## config.mk

```make
export PLATFORM = ihp-sg13g2
export DESIGN_NAME = dualportram_arbiter
export DESIGN_NICKNAME = d
export VERILOG_FILES = /design/src/rtl/dualportram_arbiter.sv
export SDC_FILE = /design/constraint.sdc
export NUM_CORES = 1
export LEC_CHECK = 0
export BUFFER_PORTS_ARGS = -buffer_cell sg13g2_buf_2
export CORE_MARGIN = 22
export CORE_UTILIZATION = 30
export CTS_BUF_LIST = sg13g2_buf_4 sg13g2_buf_8
export CTS_CLUSTER_SIZE = 4
export DETAILED_ROUTE_END_ITERATION = 10
export GPL_ROUTABILITY_DRIVEN = 0
export SYNTH_ARGS = -nofsm -noshare
export SYNTH_HDL_FRONTEND = slang
export SYNTH_SLANG_ARGS = --single-unit
```

## constraint.sdc

```tcl
create_clock -name clk -period 1.7 [get_ports clk]
set_input_delay 0.17 -clock clk [delete_from_list [all_inputs] [get_ports clk]]
set_output_delay 0.17 -clock clk [all_outputs]
set_load 0.005 [all_outputs]
```

## src/rtl/dualportram_arbiter.sv

```systemverilog
// dualportram_arbiter
//
// Shares a single dualportram port between two requesters, A and B.
// Arbitration is round-robin with a bounded burst length. RAM commands are
// registered, and read data comes back to the winning requester with a
// one-cycle tagged valid pulse.
//
// Parameters
//   WIDTH : data width, must match the RAM
//   BURST : max consecutive grants to one requester while the other waits (1..15)
//
// Ports
//   clk, reset                    clock, asynchronous active-high reset
//   req_x, we_x, address_x, din_x command from requester x (held until grant_x)
//   grant_x                       command accepted at the end of this cycle
//   rvalid_x, rdata_x             read data return for requester x
//   ram_we, ram_oe, ram_address,  registered command to the RAM port
//   ram_din
//   ram_dout                      RAM read data (registered inside the RAM)
module dualportram_arbiter #(
  parameter int WIDTH = 32,
  parameter int BURST = 4
) (
  input  logic             clk,
  input  logic             reset,
  input  logic             req_a,
  input  logic             we_a,
  input  logic [31:0]      address_a,
  input  logic [WIDTH-1:0] din_a,
  output logic             grant_a,
  output logic             rvalid_a,
  output logic [WIDTH-1:0] rdata_a,
  input  logic             req_b,
  input  logic             we_b,
  input  logic [31:0]      address_b,
  input  logic [WIDTH-1:0] din_b,
  output logic             grant_b,
  output logic             rvalid_b,
  output logic [WIDTH-1:0] rdata_b,
  output logic             ram_we,
  output logic             ram_oe,
  output logic [31:0]      ram_address,
  output logic [WIDTH-1:0] ram_din,
  input  logic [WIDTH-1:0] ram_dout
);

  localparam logic [3:0] BURST_CNT = 4'(BURST);

  typedef enum logic [1:0] {
    OWN_NONE = 2'd0,
    OWN_A    = 2'd1,
    OWN_B    = 2'd2
  } owner_t;

  owner_t     owner_q, owner_d;
  logic [3:0] cnt_q, cnt_d;
  logic [3:0] cnt_inc;
  // last_b_q = 1 means B was served last, so A wins the next tie.
  logic       last_b_q, last_b_d;
  logic       sel_a, sel_b;

  logic             cmd_we;
  logic [31:0]      cmd_address;
  logic [WIDTH-1:0] cmd_din;

  // Read tag pipeline: stage 1 covers the RAM command cycle, stage 2 the
  // cycle in which the RAM presents its registered read data.
  logic tag1_valid, tag1_b;
  logic tag2_valid, tag2_b;

  always_ff @(posedge clk or posedge reset) begin
    if (reset) begin
      owner_q  <= OWN_NONE;
      cnt_q    <= 4'd0;
      last_b_q <= 1'b1;
    end else begin
      owner_q  <= owner_d;
      cnt_q    <= cnt_d;
      last_b_q <= last_b_d;
    end
  end

  // Grant selection and next arbitration state. Grants are forced low while
  // reset is held so nothing can be accepted during reset.
  always_comb begin
    sel_a    = 1'b0;
    sel_b    = 1'b0;
    owner_d  = owner_q;
    cnt_d    = cnt_q;
    last_b_d = last_b_q;
    cnt_inc  = (cnt_q < BURST_CNT) ? cnt_q + 4'd1 : BURST_CNT;

    if (!reset) begin
      if (req_a && req_b) begin
        case (owner_q)
          OWN_A: begin
            if (cnt_q < BURST_CNT) sel_a = 1'b1;
            else                   sel_b = 1'b1;
          end
          OWN_B: begin
            if (cnt_q < BURST_CNT) sel_b = 1'b1;
            else                   sel_a = 1'b1;
          end
          default: begin
            if (last_b_q) sel_a = 1'b1;
            else          sel_b = 1'b1;
          end
        endcase
      end else begin
        sel_a = req_a;
        sel_b = req_b;
      end
    end

    if (sel_a) begin
      owner_d  = OWN_A;
      cnt_d    = (owner_q == OWN_A) ? cnt_inc : 4'd1;
      last_b_d = 1'b0;
    end else if (sel_b) begin
      owner_d  = OWN_B;
      cnt_d    = (owner_q == OWN_B) ? cnt_inc : 4'd1;
      last_b_d = 1'b1;
    end else begin
      owner_d = OWN_NONE;
      cnt_d   = 4'd0;
    end
  end

  assign grant_a = sel_a;
  assign grant_b = sel_b;

  assign cmd_we      = sel_b ? we_b      : we_a;
  assign cmd_address = sel_b ? address_b : address_a;
  assign cmd_din     = sel_b ? din_b     : din_a;

  // Address and data hold through idle cycles; only we/oe drop to 0.
  always_ff @(posedge clk or posedge reset) begin
    if (reset) begin
      ram_we      <= 1'b0;
      ram_oe      <= 1'b0;
      ram_address <= 32'd0;
      ram_din     <= '0;
    end else if (sel_a || sel_b) begin
      ram_we      <= cmd_we;
      ram_oe      <= !cmd_we;
      ram_address <= cmd_address;
      ram_din     <= cmd_din;
    end else begin
      ram_we <= 1'b0;
      ram_oe <= 1'b0;
    end
  end

  always_ff @(posedge clk or posedge reset) begin
    if (reset) begin
      tag1_valid <= 1'b0;
      tag1_b     <= 1'b0;
      tag2_valid <= 1'b0;
      tag2_b     <= 1'b0;
    end else begin
      tag1_valid <= (sel_a || sel_b) && !cmd_we;
      tag1_b     <= sel_b;
      tag2_valid <= tag1_valid;
      tag2_b     <= tag1_b;
    end
  end

  assign rvalid_a = tag2_valid && !tag2_b;
  assign rvalid_b = tag2_valid &&  tag2_b;
  assign rdata_a  = ram_dout;
  assign rdata_b  = ram_dout;

endmodule

```

After elaboration in Yosys (flattened, before gate mapping)

Cells that the tools add are included.

Output and inout port bits: 134
Bits in registers: 77
Input bits: 166
Logic and storage cells: 47

Reductions and logical operators: 8
Equal/unequal tests: 2
Add/subtract/negate cells: 1
Mux-type cells: 24
Order comparisons: 1

Operators by type and width:

| operator              | count |
|---|---|
| $mux W32              | 2 |
| $mux W4               | 5 |
| $mux W1               | 13 |
| $add A4 B1 Y4 const B | 1 |
| $logic_and A1 B1 Y1   | 4 |
| $lt A4 B3 Y1 const B  | 1 |
| $mux W2               | 2 |
| $pmux W1 S2           | 2 |
| $eq A2 B1 Y1 const B  | 1 |
| $eq A2 B2 Y1 const B  | 1 |
| $logic_not A1 Y1      | 2 |
| $reduce_bool A2 Y1    | 1 |
| $logic_or A1 B1 Y1    | 1 |

Longest topological paths before layout

Gate-level depths: netlist (run 1).

Word-level depth: 8
Gate-level depth with buffers: 8

Worst setup path after synthesis (run 1)

Ideal clock, no wire load.

Path type: input to register
Start: input reset
End: register ram_address[30]
Path buffers: 4
Data required time: 1.574 ns
Arrival: 1.373 ns
Stages on the path: 8
Path slack: 0.201 ns
Library setup time: 0.126 ns
Cells stage by stage: buf_8 > inv_2 > o21ai_1 > buf_2 > buf_8 > buf_2 > a21oi_1 > nand3_1

Word-level cells in the longest chain between the ends: 2
Elaborated cells between the ends (all ways): 4
Classes of those cells: 3 x mux; 1 x reduce/logical

RTL lines:

| item                                           | line     | RTL |
|---|---|---|
| start, declared                                | 25       | `input logic reset,` |
| $mux W1                                        | 93       | `if (!reset) begin` |
| $mux W32 or $logic_or A1 B1 Y1 (tied branches) | 133, 143 |  |
| end signal, assigned                           | 146      | `ram_address <= cmd_address;` |
| end, declared                                  | 42       | `output logic [31:0] ram_address,` |

Several ways; a longest one is shown, not always the timed one.
A chain may end at the register's enable or synchronous reset.

Worst setup path after layout (run 1)

Start: register owner_q[1]
End: register ram_din[0]

Word-level cells in the longest chain between the ends: 5
Elaborated cells between the ends (all ways): 10
Classes of those cells: 2 x eq/ne; 7 x mux; 1 x reduce/logical

RTL lines:

| item                                           | line     | RTL |
|---|---|---|
| start, declared                                | 55       | `owner_t owner_q, owner_d;` |
| start signal, assigned                         | 77       | `owner_q <= owner_d;` |
| $eq A2 B2 Y1 or $eq A2 B1 Y1 (tied branches)   | 95       | `case (owner_q)` |
| $pmux W1 S2                                    | 95       |  |
| $mux W1                                        | 94       | `if (req_a && req_b) begin` |
| $mux W1                                        | 93       |  |
| $mux W32 or $logic_or A1 B1 Y1 (tied branches) | 134, 143 |  |
| end signal, assigned                           | 147      | `ram_din <= cmd_din;` |
| end, declared                                  | 43       | `output logic [WIDTH-1:0] ram_din,` |

Several ways; a longest one is shown, not always the timed one.

==> results, run 1 <==
- TritonCTS built the clock tree.
- The headroom to the max-slew limit is 83.4%.
- Setup violations remaining at the end of the flow were counted as 0.
- 0 antenna diodes ended up in the layout.
- The worst path required time is 1.82 ns.
- The number of vias per cell is 6.45.
- The utilization after layout is 36.2%.
- The number of buffers inserted for hold repair after clock tree synthesis is 0.
- The count of H-tree levels built during CTS is 4.
- The number of synthesized register bits is 74.
- The number of max-fanout violations in the final report is 1.
- The standard-cell row count is 47.
- After legalization and detailed placement, the total HPWL measured 24000 um.
- The fraction of the cycle the final worst path needs is 83.2%.
- After clock tree synthesis, the setup repair step added 0 buffers.
- The number of logic stages on the critical path including buffering is 8.
- The average routed wire per standard cell is 31.2 um.
- The number of well-tap cells placed is 0.
- In this run the mean area of a mapped cell was 13.7 um^2.
- The number of different library cells used by synthesis comes to 27.
- Among all flip-flop cells after synthesis, the most frequent one is sg13g2_dfrbpq_1.
- The total of cells resized after clock tree synthesis is 0.
- The routed length on Metal2 is 15200 um.
- The worst min-delay path class is in -> reg.
- The area growth from synthesis to layout is 18.1%.
- In this run the critical register-to-register path is captured at ram_din[0].
- When the netlist entered floorplanning its net count stood at 883.
- The final count of hold timing violations was 0.
- At the pin with the least slew margin, the transition time is 0.416 ns.
- STA puts the critical path data arrival time at 1.53 ns.
- sg13g2_buf_1 is the most common cell in the netlist.
- The starting DRC count in detailed routing is 341.
- Once detail routing completed, the nets flagged for antenna violations numbered 0.
- Ranked by total cell area, the synthesized netlist is headed by sg13g2_dfrbpq_1 (37%), sg13g2_nand4_1 (7.3%), sg13g2_nor4_1 (7.1%).
- For hold timing, the worst endpoint is ram_address[22].
- Together, buffers and inverters on the worst path number 4.
- The floorplan step defined a core boundary enclosing 32100 um^2.
- For the finished layout, the period the worst path requires is 1.41 ns.
- The die extent in y is 225 um.
- After clock tree synthesis, the clock-pin slew on the worst setup and hold paths is 0.03 ns.
- The area share of the largest cell type after synthesis is 36.8%.
- The logic depth of the worst register-to-register path is 8.
- The Metal4 routed wirelength is 897 um.
- The number of slew-limit violations in the final report was 0.
- After the flow finishes, the layout carries non-filler instances totaling 941.
- The clock passes through at most 2 buffers.
- The top fanout value on the critical path is 8.
- CTS placed an instance of sg13g2_buf_8 at the clock tree root.
- The internal reg-to-reg setup slack is 0.29 ns.
- The number of vias after detailed routing is 6067.
- The instance count of the mapped netlist is 717.
- Including well taps, the total number of placed cells is 918.
- For this run, the register share of the synthesized area comes to 36.8%.
- Along the worst hold path, the cell count comes to 3.
- The design draws 5050 uW.
- The leading area contributor after synthesis is sg13g2_dfrbpq_1.
- Once placement finished, the instance area stood at 11200 um^2.
- STA classifies the critical path endpoint as a flop.
- By startpoint and endpoint, the worst setup path is classified as reg -> reg.
- The critical path goes through nor2b_2 > or4_1 > buf_8 > buf_8 > buf_1 > buf_1 > nand4_1 > nand3_1.
- Global routing used 7.57% of the available tracks.
- The count of max-cap constraint violations is 0.
- The largest voltage drop on the vdd net is 7.34 mV.
- The static leakage is 1.32 uW.
- In this run the tool buffered the top-level ports with 203 buffer cells.
- Between clock sinks in the finished design, the worst skew comes to 0.00454 ns.
- In the detailed route, the total length drawn on Metal3 is 13300 um.
- The number of antenna violations at the first check in global routing was 0.
- The source-to-sink clock delay at the later pin of the worst-skew pair is 0.24 ns.
- The via count of the first global-routing pass is 6029.
- The family with the most delay on the worst path is simple AND/OR/NAND/NOR gates.
- The worst setup path startpoint is owner_q[1].
- The finished layout cell area is 11600 um^2.
- Entering global routing, the biggest net connects 17 pins.
- The checks that failed: max-fanout violations.
- For this run, the number of Yosys warnings is 1.
- The startpoint identified for the worst register-to-register timing path is owner_q[1].
- For this configuration, the core starts out at a cell density of 30.7%.
- The chip width is 225 um.
- The net count of the finished layout is 1103.
- TritonCTS created 17 clock buffers.
- The overall die area is 50700 um^2.
- Derived from the worst setup path, the maximum achievable clock frequency is 707 MHz.
- The slowest stage cell on the critical path is sg13g2_dfrbpq_1.
- The residual DRC count is 0.
- STA classifies the critical path startpoint as a flop.
- Cells with a size suffix above 1 make up 27.0% of the layout.
- The tree built by TritonCTS fans out to 74 sinks.
- The leftover overflow at the end of global routing is 0.
- Setup repair after global routing left no endpoint under its margin.
- The start point of the worst hold path is address_b[22].
- The wire length after detailed routing is 29400 um.
- The cell area after technology mapping is 9860 um^2.
- The run finished, with violations left.
- The total I/O pin count is 300.
- The setup TNS is 0 ns.
- The first global-routing pass estimated 43500 um of wire.
- For this design the ratio of total power to cell area is 434 nW/um^2.
- The commonest cells after synthesis are sg13g2_buf_1 (90), sg13g2_dfrbpq_1 (74), sg13g2_o21ai_1 (69).
- The iteration count of the initial detailed-routing pass is 4.
- The maximum single-stage delay on the critical path is 0.24 ns.
[area by class of cell]
class / count / area (um^2)
clock buffers: 17 / 401
clock inverters: 6 / 32.7
fillers: 2183 / 20500
inverters: 69 / 381
multi-input cells: 426 / 4160
flip-flops and latches: 74 / 3630
repair buffers: 349 / 3050
[routing by layer]
layer	up-vias	part of all wire, %	GRT usage (%)
Metal1	3013	-	-
Metal2	2861	52	18.7
Metal3	193	45	12.2
Metal4	0	3.1	0.0519
Metal5	-	0	0
[cell families after synthesis]
logic type,after synthesis,share of synthesized area [%]
xor gates and xnor gates,1,0.147
AOI/OAI and AO/OA,136,12.5
and+or+nand+nor,286,28.9
muxes,3,0.571
buffers and inverters,217,21.1
DFF,74,36.8
[worst max path at each step]
stage                                 end  slack, ns
final                          ram_din[0]       0.29
after global placement     ram_address[0]       0.37
after CTS                      ram_din[0]       0.28
after detailed placement       ram_din[0]       0.29
after global routing           ram_din[0]       0.16
after floorplan           ram_address[30]       0.20
[registers in the layout, indices dropped and copies added (netlist names)]
name and cells:
tag2_b 1, ram_din 32, last_b_q 1, ram_we 1
ram_oe 1, owner_q 2, cnt_q 3, tag2_valid 1
ram_address 32
[tightest hold or removal path, delay by kind of cell]
family	cells	cell delay, ns
and+or+nand+nor	2	0.08
buffers and inverters	1	0.06
[per-stage QoR]
stage          setup WS [ns]  hold slack, ns
2_1_floorplan          0.201           0.200
3_3_place_gp           0.369           0.203
3_5_place_dp           0.295           0.201
4_1_cts                0.282          0.0934
5_1_grt                0.158          0.0963
6_report               0.286           0.116
[power breakdown]
group          total [uW]  internal, uW  switching [uW]
logic                 978           454             524
registers            2810          2700             108
clock network        1270           738             527
[cell usage in the layout, fill, tap and decap left out, drive strengths merged]
master | netlist | final
nor2 | 9 | 9
nor4 | 66 | 66
nor3 | 67 | 67
or4 | 1 | 1
xnor2 | 1 | 1
buf | 148 | 366
or2 | 1 | 1
nand3 | 65 | 65
o21ai | 69 | 69
inv | 69 | 75
nor2b | 5 | 5
dfrbpq | 74 | 74
nand4 | 66 | 66
a22oi | 1 | 1
a21oi | 66 | 66
nand2 | 5 | 5
mux2 | 3 | 3
and2 | 1 | 1
(Power assumes the default switching activity.)
==> run 2, diff against run 1 <==
==> constraint.sdc (replaced) <==
create_clock -name clk -period 1.31 [get_ports clk]
set_input_delay 0.131 -clock clk [delete_from_list [all_inputs] [get_ports clk]]
set_output_delay 0.131 -clock clk [all_outputs]
set_load 0.005 [all_outputs]
==> run 2 against run 1 <==
Worst hold slack worse by 0.032 ns. Power is 29% higher. Cell count stayed put. Final area is 0.72% higher. Register-to-register slack worse by 0.17 ns. Clock power is 26% higher. First-iteration DRC count is 13% higher. Die area stayed put. Global-route usage is 0.10 points higher. Flip-flop and latch count stayed put. The flow still finishes with violations (max-fanout violations). Critical endpoint is now ram_address[0]. Largest cell class unchanged.
==> results, run 2 (same netlist as run 1, synthesis figures left out) <==
- The flow ran to the end, but the final reports show violations.
- The checks that failed: max-fanout violations.
- The layout has 2158 filler cells.
- The filler-free cell count of the finished design is 941.
- The routed layout has 5948 vias.
- The final layout contains 1103 nets.
- The setup TNS is 0 ns.
- The critical path in this run is classified as reg -> reg.
- The largest registers in the layout are ram_address: 32 flops, ram_din: 32 flops, cnt_q: 3 flops.
- Summed over all nets, the half-perimeter wirelength after detailed placement is 24100 um.
- The kind of end point of the critical path is a flop.
- The die covers 50700 um^2.
- In the global route stage, overall resource usage came out at 7.67%.
- Counting along the longest clock path gives a buffer depth of 2.
- After global routing the overflow that remains totals 0.
- The number of max-fanout violations in the final report came to 1.
- The library cell used most frequently in the layout, excluding fill and tap cells, is sg13g2_buf_2.
- After floorplanning, the core was divided into 47 placement rows.
- The number of cells in the design after placement is 917.
- TritonCTS built the clock tree.
- Summed over all nets, the switching power comes to 1460 uW.
- The count of max-cap constraint violations is 0.
- The source-to-sink clock delay at the later pin of the worst-skew pair is 0.23 ns.
- The type of element launching the critical path is a flop.
- The repair_antennas step left the layout with diodes totalling 0.
- The area growth from synthesis to layout is 19.0%.
- After detailed routing, the number of remaining DRC violations is 0.
- The tree is rooted in a sg13g2_buf_8.
- Of the cells placed in the final design, the portion with a size suffix greater than 1 is 28.7%.
- The part of the power in the clock network is 24.5%.
- The number of antenna violations at the first check in global routing is 0.
- Dividing the detail-routed via count by the number of cells gives 6.32.
- The slew at the pin with the worst max-slew slack is 0.254 ns.
- The library cells used most frequently in the layout, excluding fill and tap cells, are sg13g2_buf_2 (229), sg13g2_buf_1 (108), sg13g2_dfrbpq_1 (73).
- The count of final setup violators is 0.
- Once the floorplan was initialized, standard cells occupied 30.7% of the core.
- Of all nets on the critical path, the largest fanout is 8.
- The analysis attributes to cell leakage a power of 1.32 uW.
- The starting DRC count in detailed routing is 386.
- The worst path needs 1.19 ns of the cycle, external delays included.
- The average routed wire per standard cell is 31.5 um.
- The headroom to the max-slew limit is 89.9%.
- The first global-routing pass estimated 43700 um of wire.
- Hold timing on the final database bottoms out at a slack of 0.0841 ns.
- The footprint of the flip-flops and latches is 3630 um^2.
- The worst endpoint data arrival time is 1.30 ns.
- The area of combinational cells with multiple inputs is 4160 um^2.
- The internal power of the cells totals 5070 uW.
- The total I/O pin count is 300.
- The number of buffers inserted for hold repair after clock tree synthesis is 0.
- For this run, the top clock speed supported by timing is 841 MHz.
- In this run the standard cell core region covers 32100 um^2.
- The final count of hold timing violations came to 0.
- The wire length after detailed routing is 29600 um.
- The via count of the first global-routing pass is 6104.
- In this run, flip-flops and latches consume 55.9% of the power.
- The number of slew-limit violations in the final report is 0.
- The share of power burned in combinational logic is 19.6%.
- The detail route stage leaves a number of antenna-violating nets equal to 0.
- The chip width is 225 um.
- The number of well-tap cells placed is 0.
- On the final layout, the worst clock skew is 0.00432 ns.
- Setup repair after global routing left no endpoint under its margin.
- For this design, the sink count on the clock tree is 74.
- The count of H-tree levels built during CTS is 4.
- The largest voltage drop on the vdd net is 9.81 mV.
- The iteration count of the initial detailed-routing pass is 4.
- In this run the worst hold path is classified as in -> reg.
- The areal power density over the cells is 557 nW/um^2.
- The number of buffers created by CTS is 17.
- The fraction of the cycle the final worst path needs is 90.7%.
- Clock-pin slew was measured on the worst setup and hold paths at 0.03 ns.
- The pin count of the biggest net entering global routing is 17.
- The die is 225 um tall.
- Input and output buffers added on the ports amount to 203.
- For the worst setup path, the data required time is 1.42 ns.
- Of the total power, the share spent switching nets is 22.4%.
[run 2: changes by cell type in the layout (fill, tap and decap cells not counted)]
cell	previous run	this run
sg13g2_buf_2	220	229
sg13g2_dfrbpq_1	74	73
sg13g2_buf_1	122	108
sg13g2_nor3_1	67	66
sg13g2_inv_4	0	1
sg13g2_nor3_2	0	1
sg13g2_dfrbpq_2	0	1
sg13g2_inv_2	3	2
sg13g2_buf_4	0	3
sg13g2_buf_8	24	26
[run 2: per-layer routing]
metal | vias up | wire length (um) | GRT usage, %
Metal2 | 2749 | 15100 | 18.4
Metal5 | - | 0 | 0
Metal3 | 190 | 13400 | 12.7
Metal4 | 0 | 1110 | 0.225
Metal1 | 3009 | - | -
[run 2: cell type report]
class / count / share of cell area (%)
multi-input combinational: 426 / 35.5
sequential: 74 / 30.9
timing repair buffer: 349 / 26.6
clock buffer: 17 / 3.42
inverter: 69 / 3.28
clock inverter: 6 / 0.279
[run 2: what timing repair did]
item                                    CTS  global route
endpoints found under the setup margin    1            19
endpoints found under the hold margin     0             0
setup buffers                             1             0
pin swaps                                 1             2
resized for setup                         0             5
[run 2: path summary, 6_finish.rpt]
path,start,to,slack (ns),cells past startpoint
worst max register to register,cnt_q[2],ram_address[0],0.12,6
min in group asynchronous,reset,owner_q[1],0.23,2
worst min-delay path,address_b[14],ram_address[14],0.08,3
max in group asynchronous,reset,ram_din[2],0.50,4
worst max-delay path,cnt_q[2],ram_address[0],0.12,6
worst min register to register,ram_oe,tag2_valid,0.21,0
[run 2: critical path: stages, from the launching register on]
cell,delay [ns]
sg13g2_dfrbpq_1,0.25
sg13g2_mux2_2,0.16
sg13g2_or2_1,0.14
sg13g2_buf_8,0.11
sg13g2_buf_1,0.15
sg13g2_nand4_1,0.18
sg13g2_nand3_1,0.06
[run 2: power groups by stage]
stage	Sequential (uW)	Combinational, uW	Clock (uW)
after floorplan	3640	739	0
after global placement	3680	1270	0
after detailed placement	3680	1280	0
after CTS	3650	1290	1650
after global routing	3680	1420	1730
final	3650	1280	1600
[run 2: stage by stage]
step                instance area (um^2)  utilization, %  power (uW)  setup WS, ns
floorplan                           9860               -        4380         0.150
global placement                   11300            35.1        4950         0.130
detailed placement                 11300            35.1        4960        0.0980
CTS                                11700            36.4        6590        0.0212
global route                       11700            36.5        6830        0.0226
finish                             11700            36.5        6530         0.121
==> run 3, diff against run 2 <==
--- a/config.mk
+++ b/config.mk
@@ -5,13 +5,16 @@
 export SDC_FILE = /design/constraint.sdc
 export NUM_CORES = 1
 export LEC_CHECK = 0
+export ABC_CLOCK_PERIOD_IN_PS = 1310
 export BUFFER_PORTS_ARGS = -buffer_cell sg13g2_buf_2
 export CORE_MARGIN = 22
-export CORE_UTILIZATION = 30
+export CORE_UTILIZATION = 50
 export CTS_BUF_LIST = sg13g2_buf_4 sg13g2_buf_8
 export CTS_CLUSTER_SIZE = 4
 export DETAILED_ROUTE_END_ITERATION = 10
 export GPL_ROUTABILITY_DRIVEN = 0
+export MAX_ROUTING_LAYER = Metal4
+export PLACE_DENSITY = 0.84
 export SYNTH_ARGS = -nofsm -noshare
 export SYNTH_HDL_FRONTEND = slang
 export SYNTH_SLANG_ARGS = --single-unit
==> run 3 against run 2 <==
The flow still finishes with violations (max-fanout violations). Non-clock buffer count is 4 higher. Utilization is 25 points higher. Register-to-register slack worse by 0.03 ns. Critical path depth unchanged. Worst hold slack improved by 0.0037 ns. Power fell by 0.46%. First-iteration DRC count rose by 5.4%. Routed wire length fell by 7.7%. Critical endpoint is now ram_address[4]. Highest routed layer unchanged.
==> results, run 3 (same netlist as run 1, synthesis figures left out) <==
- Summing all multi-input logic gate instances after layout gives 4160 um^2.
- For the final routed database, the setup TNS stands at 0 ns.
- Of all nets on the critical path, the largest fanout is 8.
- Counting the buffers created by CTS gives 17.
- The die extent in y is 184 um.
- The first routing iteration left 407 violations.
- The kind of end point of the critical path is a flop.
- Entering global routing, the biggest net connects 17 pins.
- The number of max-fanout violations in the final report came to 1.
- The number of antenna violations at the first check in global routing is 0.
- The overall die area is 34000 um^2.
- The first TritonRoute pass finished after 4 iterations.
- Derived from the worst setup path, the maximum achievable clock frequency is 820 MHz.
- The number of clock sinks seen by CTS is 74.
- The CTS root buffer is sg13g2_buf_8.
- In this run the horizontal extent of the chip is 184 um.
- The final reports fail on max-fanout violations.
- For the pin with the worst max-slew slack, the measured transition is 0.247 ns.
- The fraction of final layout cells with drive strength greater than 1 is 27.3%.
- The fraction of the cycle the final worst path needs is 93.1%.
- Setup slack on the worst reg-to-reg path comes out at 0.09 ns.
- The routing layer with the top usage in global route is Metal2.
- The count of H-tree levels built during CTS is 4.
- The buffer levels on the longest clock path is 2.
- The number of slew-limit violations in the final report came to 0.
- The count of max-cap constraint violations is 0.
- The count of fill cells added during filler insertion is 1080.
- The routed design has 27300 um of wire.
- The overall global routing resource usage is 14.8%.
- The number of buffers inserted by port buffering is 203.
- STA classifies the critical path startpoint as a flop.
- The critical path contains buffers and inverters numbering 2 combined.
- The worst path required time is 1.41 ns.
- The global-route track usage on Metal2 is 26.9%.
- The static leakage is 0.522 uW.
- The wire length of the first global-routing pass is 41300 um.
- Setup repair after global routing left no endpoint under its margin.
- The number of vias per cell is 6.43.
- The number of well-tap cells placed is 0.
- The area growth from synthesis to layout is 18.5%.
- The minimum clock period is 1.22 ns.
- The largest registers in the layout are ram_address: 32 flops, ram_din: 32 flops, cnt_q: 3 flops.
- Detailed placement ended at an HPWL of 22300 um.
- The worst endpoint data arrival time is 1.32 ns.
- The family with the most delay on the worst path is simple AND/OR/NAND/NOR gates.
- The core outline area is 19100 um^2.
- In this run the remaining antenna-violating nets after routing total 0.
- Setup violations remaining at the end of the flow were counted as 0.
- 300 I/O pins were placed.
- The tightest min-delay check is of the in -> reg type.
- The final antenna diode count is 0.
- The classification of the worst setup path is reg -> reg.
- The slowest stage cell on the critical path is sg13g2_dfrbpq_1.
- The final count of hold timing violations is 0.
- Leaving out fill and tap cells, the most frequent cells in the layout are sg13g2_buf_2 (223), sg13g2_buf_1 (123), sg13g2_dfrbpq_1 (74).
- For this configuration, the core starts out at a cell density of 51.7%.
- The run finished, with violations left.
- The floorplan has 36 rows.
- Clock-pin slew was measured on the worst setup and hold paths at 0.03 ns.
- The final layout net count is 1107.
- The Metal3 track demand over resource in global routing is 16.0%.
- The via count of the first global-routing pass came to 5977.
- After detailed routing, the average wire length per cell comes to 28.9 um.
- Measured against its own limit, the worst slew margin works out to 90.2%.
- Across the whole layout, storage elements account for 3630 um^2.
- The routed layout has 6076 vias.
- The source-to-sink clock delay at the later pin of the worst-skew pair is 0.23 ns.
- The signal on the critical path passes through nor2b_2 > or4_1 > buf_8 > buf_2 > nand4_1 > nand3_1.
- Power spread over the standard cell area amounts to 557 nW/um^2.
- In the routed design, unresolved DRC markers number 0.
- The Metal4 track demand over resource is 0.987%.
- At the end of the flow the core is filled with cells to 61.2%.
- The leading cell type in the layout, fill and taps excluded is sg13g2_buf_2.
- TritonCTS built the clock tree.
- The worst-case IR drop observed on VDD is 6.66 mV.
- Summed over all layers, the global routing overflow is 0.
- In this design, the stage delay of the slowest critical-path cell is 0.24 ns.
- The maximum clock skew at final layout is 0.00367 ns.
[run 3: changes by cell type in the layout (fill, tap and decap cells not counted)]
cell / delta
sg13g2_buf_1: +15
sg13g2_buf_2: -6
sg13g2_dfrbpq_2: -1
sg13g2_dfrbpq_1: +1
sg13g2_buf_4: -2
sg13g2_buf_8: -3
[run 3: worst paths after layout]
path	startpoint	end	cells after the start
max in group asynchronous	reset	ram_din[29]	4
worst max-delay path	owner_q[1]	ram_address[4]	6
worst max register to register	owner_q[1]	ram_address[4]	6
worst min-delay path	din_b[14]	ram_din[14]	3
worst min register to register	ram_oe	tag2_valid	0
min in group asynchronous	reset	ram_address[9]	2
[run 3: worst register-to-register path: cells and delay by family (launching register included)]
family | cells | stage delay [ns]
buffers and inverters | 2 | 0.26
flip-flops | 1 | 0.24
AND/OR/NAND/NOR | 4 | 0.60
[run 3: layer usage]
metal   wire, um  up-vias
Metal5         0        -
Metal4      1760        0
Metal3     11900      308
Metal2     13600     2750
Metal1         -     3018
[run 3: cell type report]
class / count / share of cell area [%]
clock buffers: 17 / 3.43
clock inverters: 6 / 0.280
inverters: 69 / 3.29
multi-input cells: 426 / 35.7
flip-flops and latches: 74 / 31.0
repair buffers: 353 / 26.3
[run 3: per-stage QoR]
stage               hold WS (ns)  total power [uW]  instances  worst slack, ns  instance area, um^2
global placement           0.202              4890        918            0.139                11200
global route              0.0643              6770        945           0.0199                11700
finish                    0.0878              6500        945           0.0904                11700
detailed placement         0.205              4920        918           0.0866                11200
CTS                       0.0778              6520        941           0.0179                11600
floorplan                  0.200              4380        717            0.150                 9860
[run 3: report_power, final]
| part | internal [uW] | switching, uW | total (uW) |
|---|---|---|---|
| clock | 957 | 634 | 1590 |
| combinational | 597 | 663 | 1260 |
| sequential | 3510 | 141 | 3650 |
| total | 5060 | 1440 | 6500 |
[run 3: timing repair]
| item | CTS | global route |
|---|---|---|
| endpoints found under the setup margin | 0 | 15 |
| setup buffers | 0 | 4 |
| hold buffers | 0 | 0 |
| resized for setup | 0 | 2 |
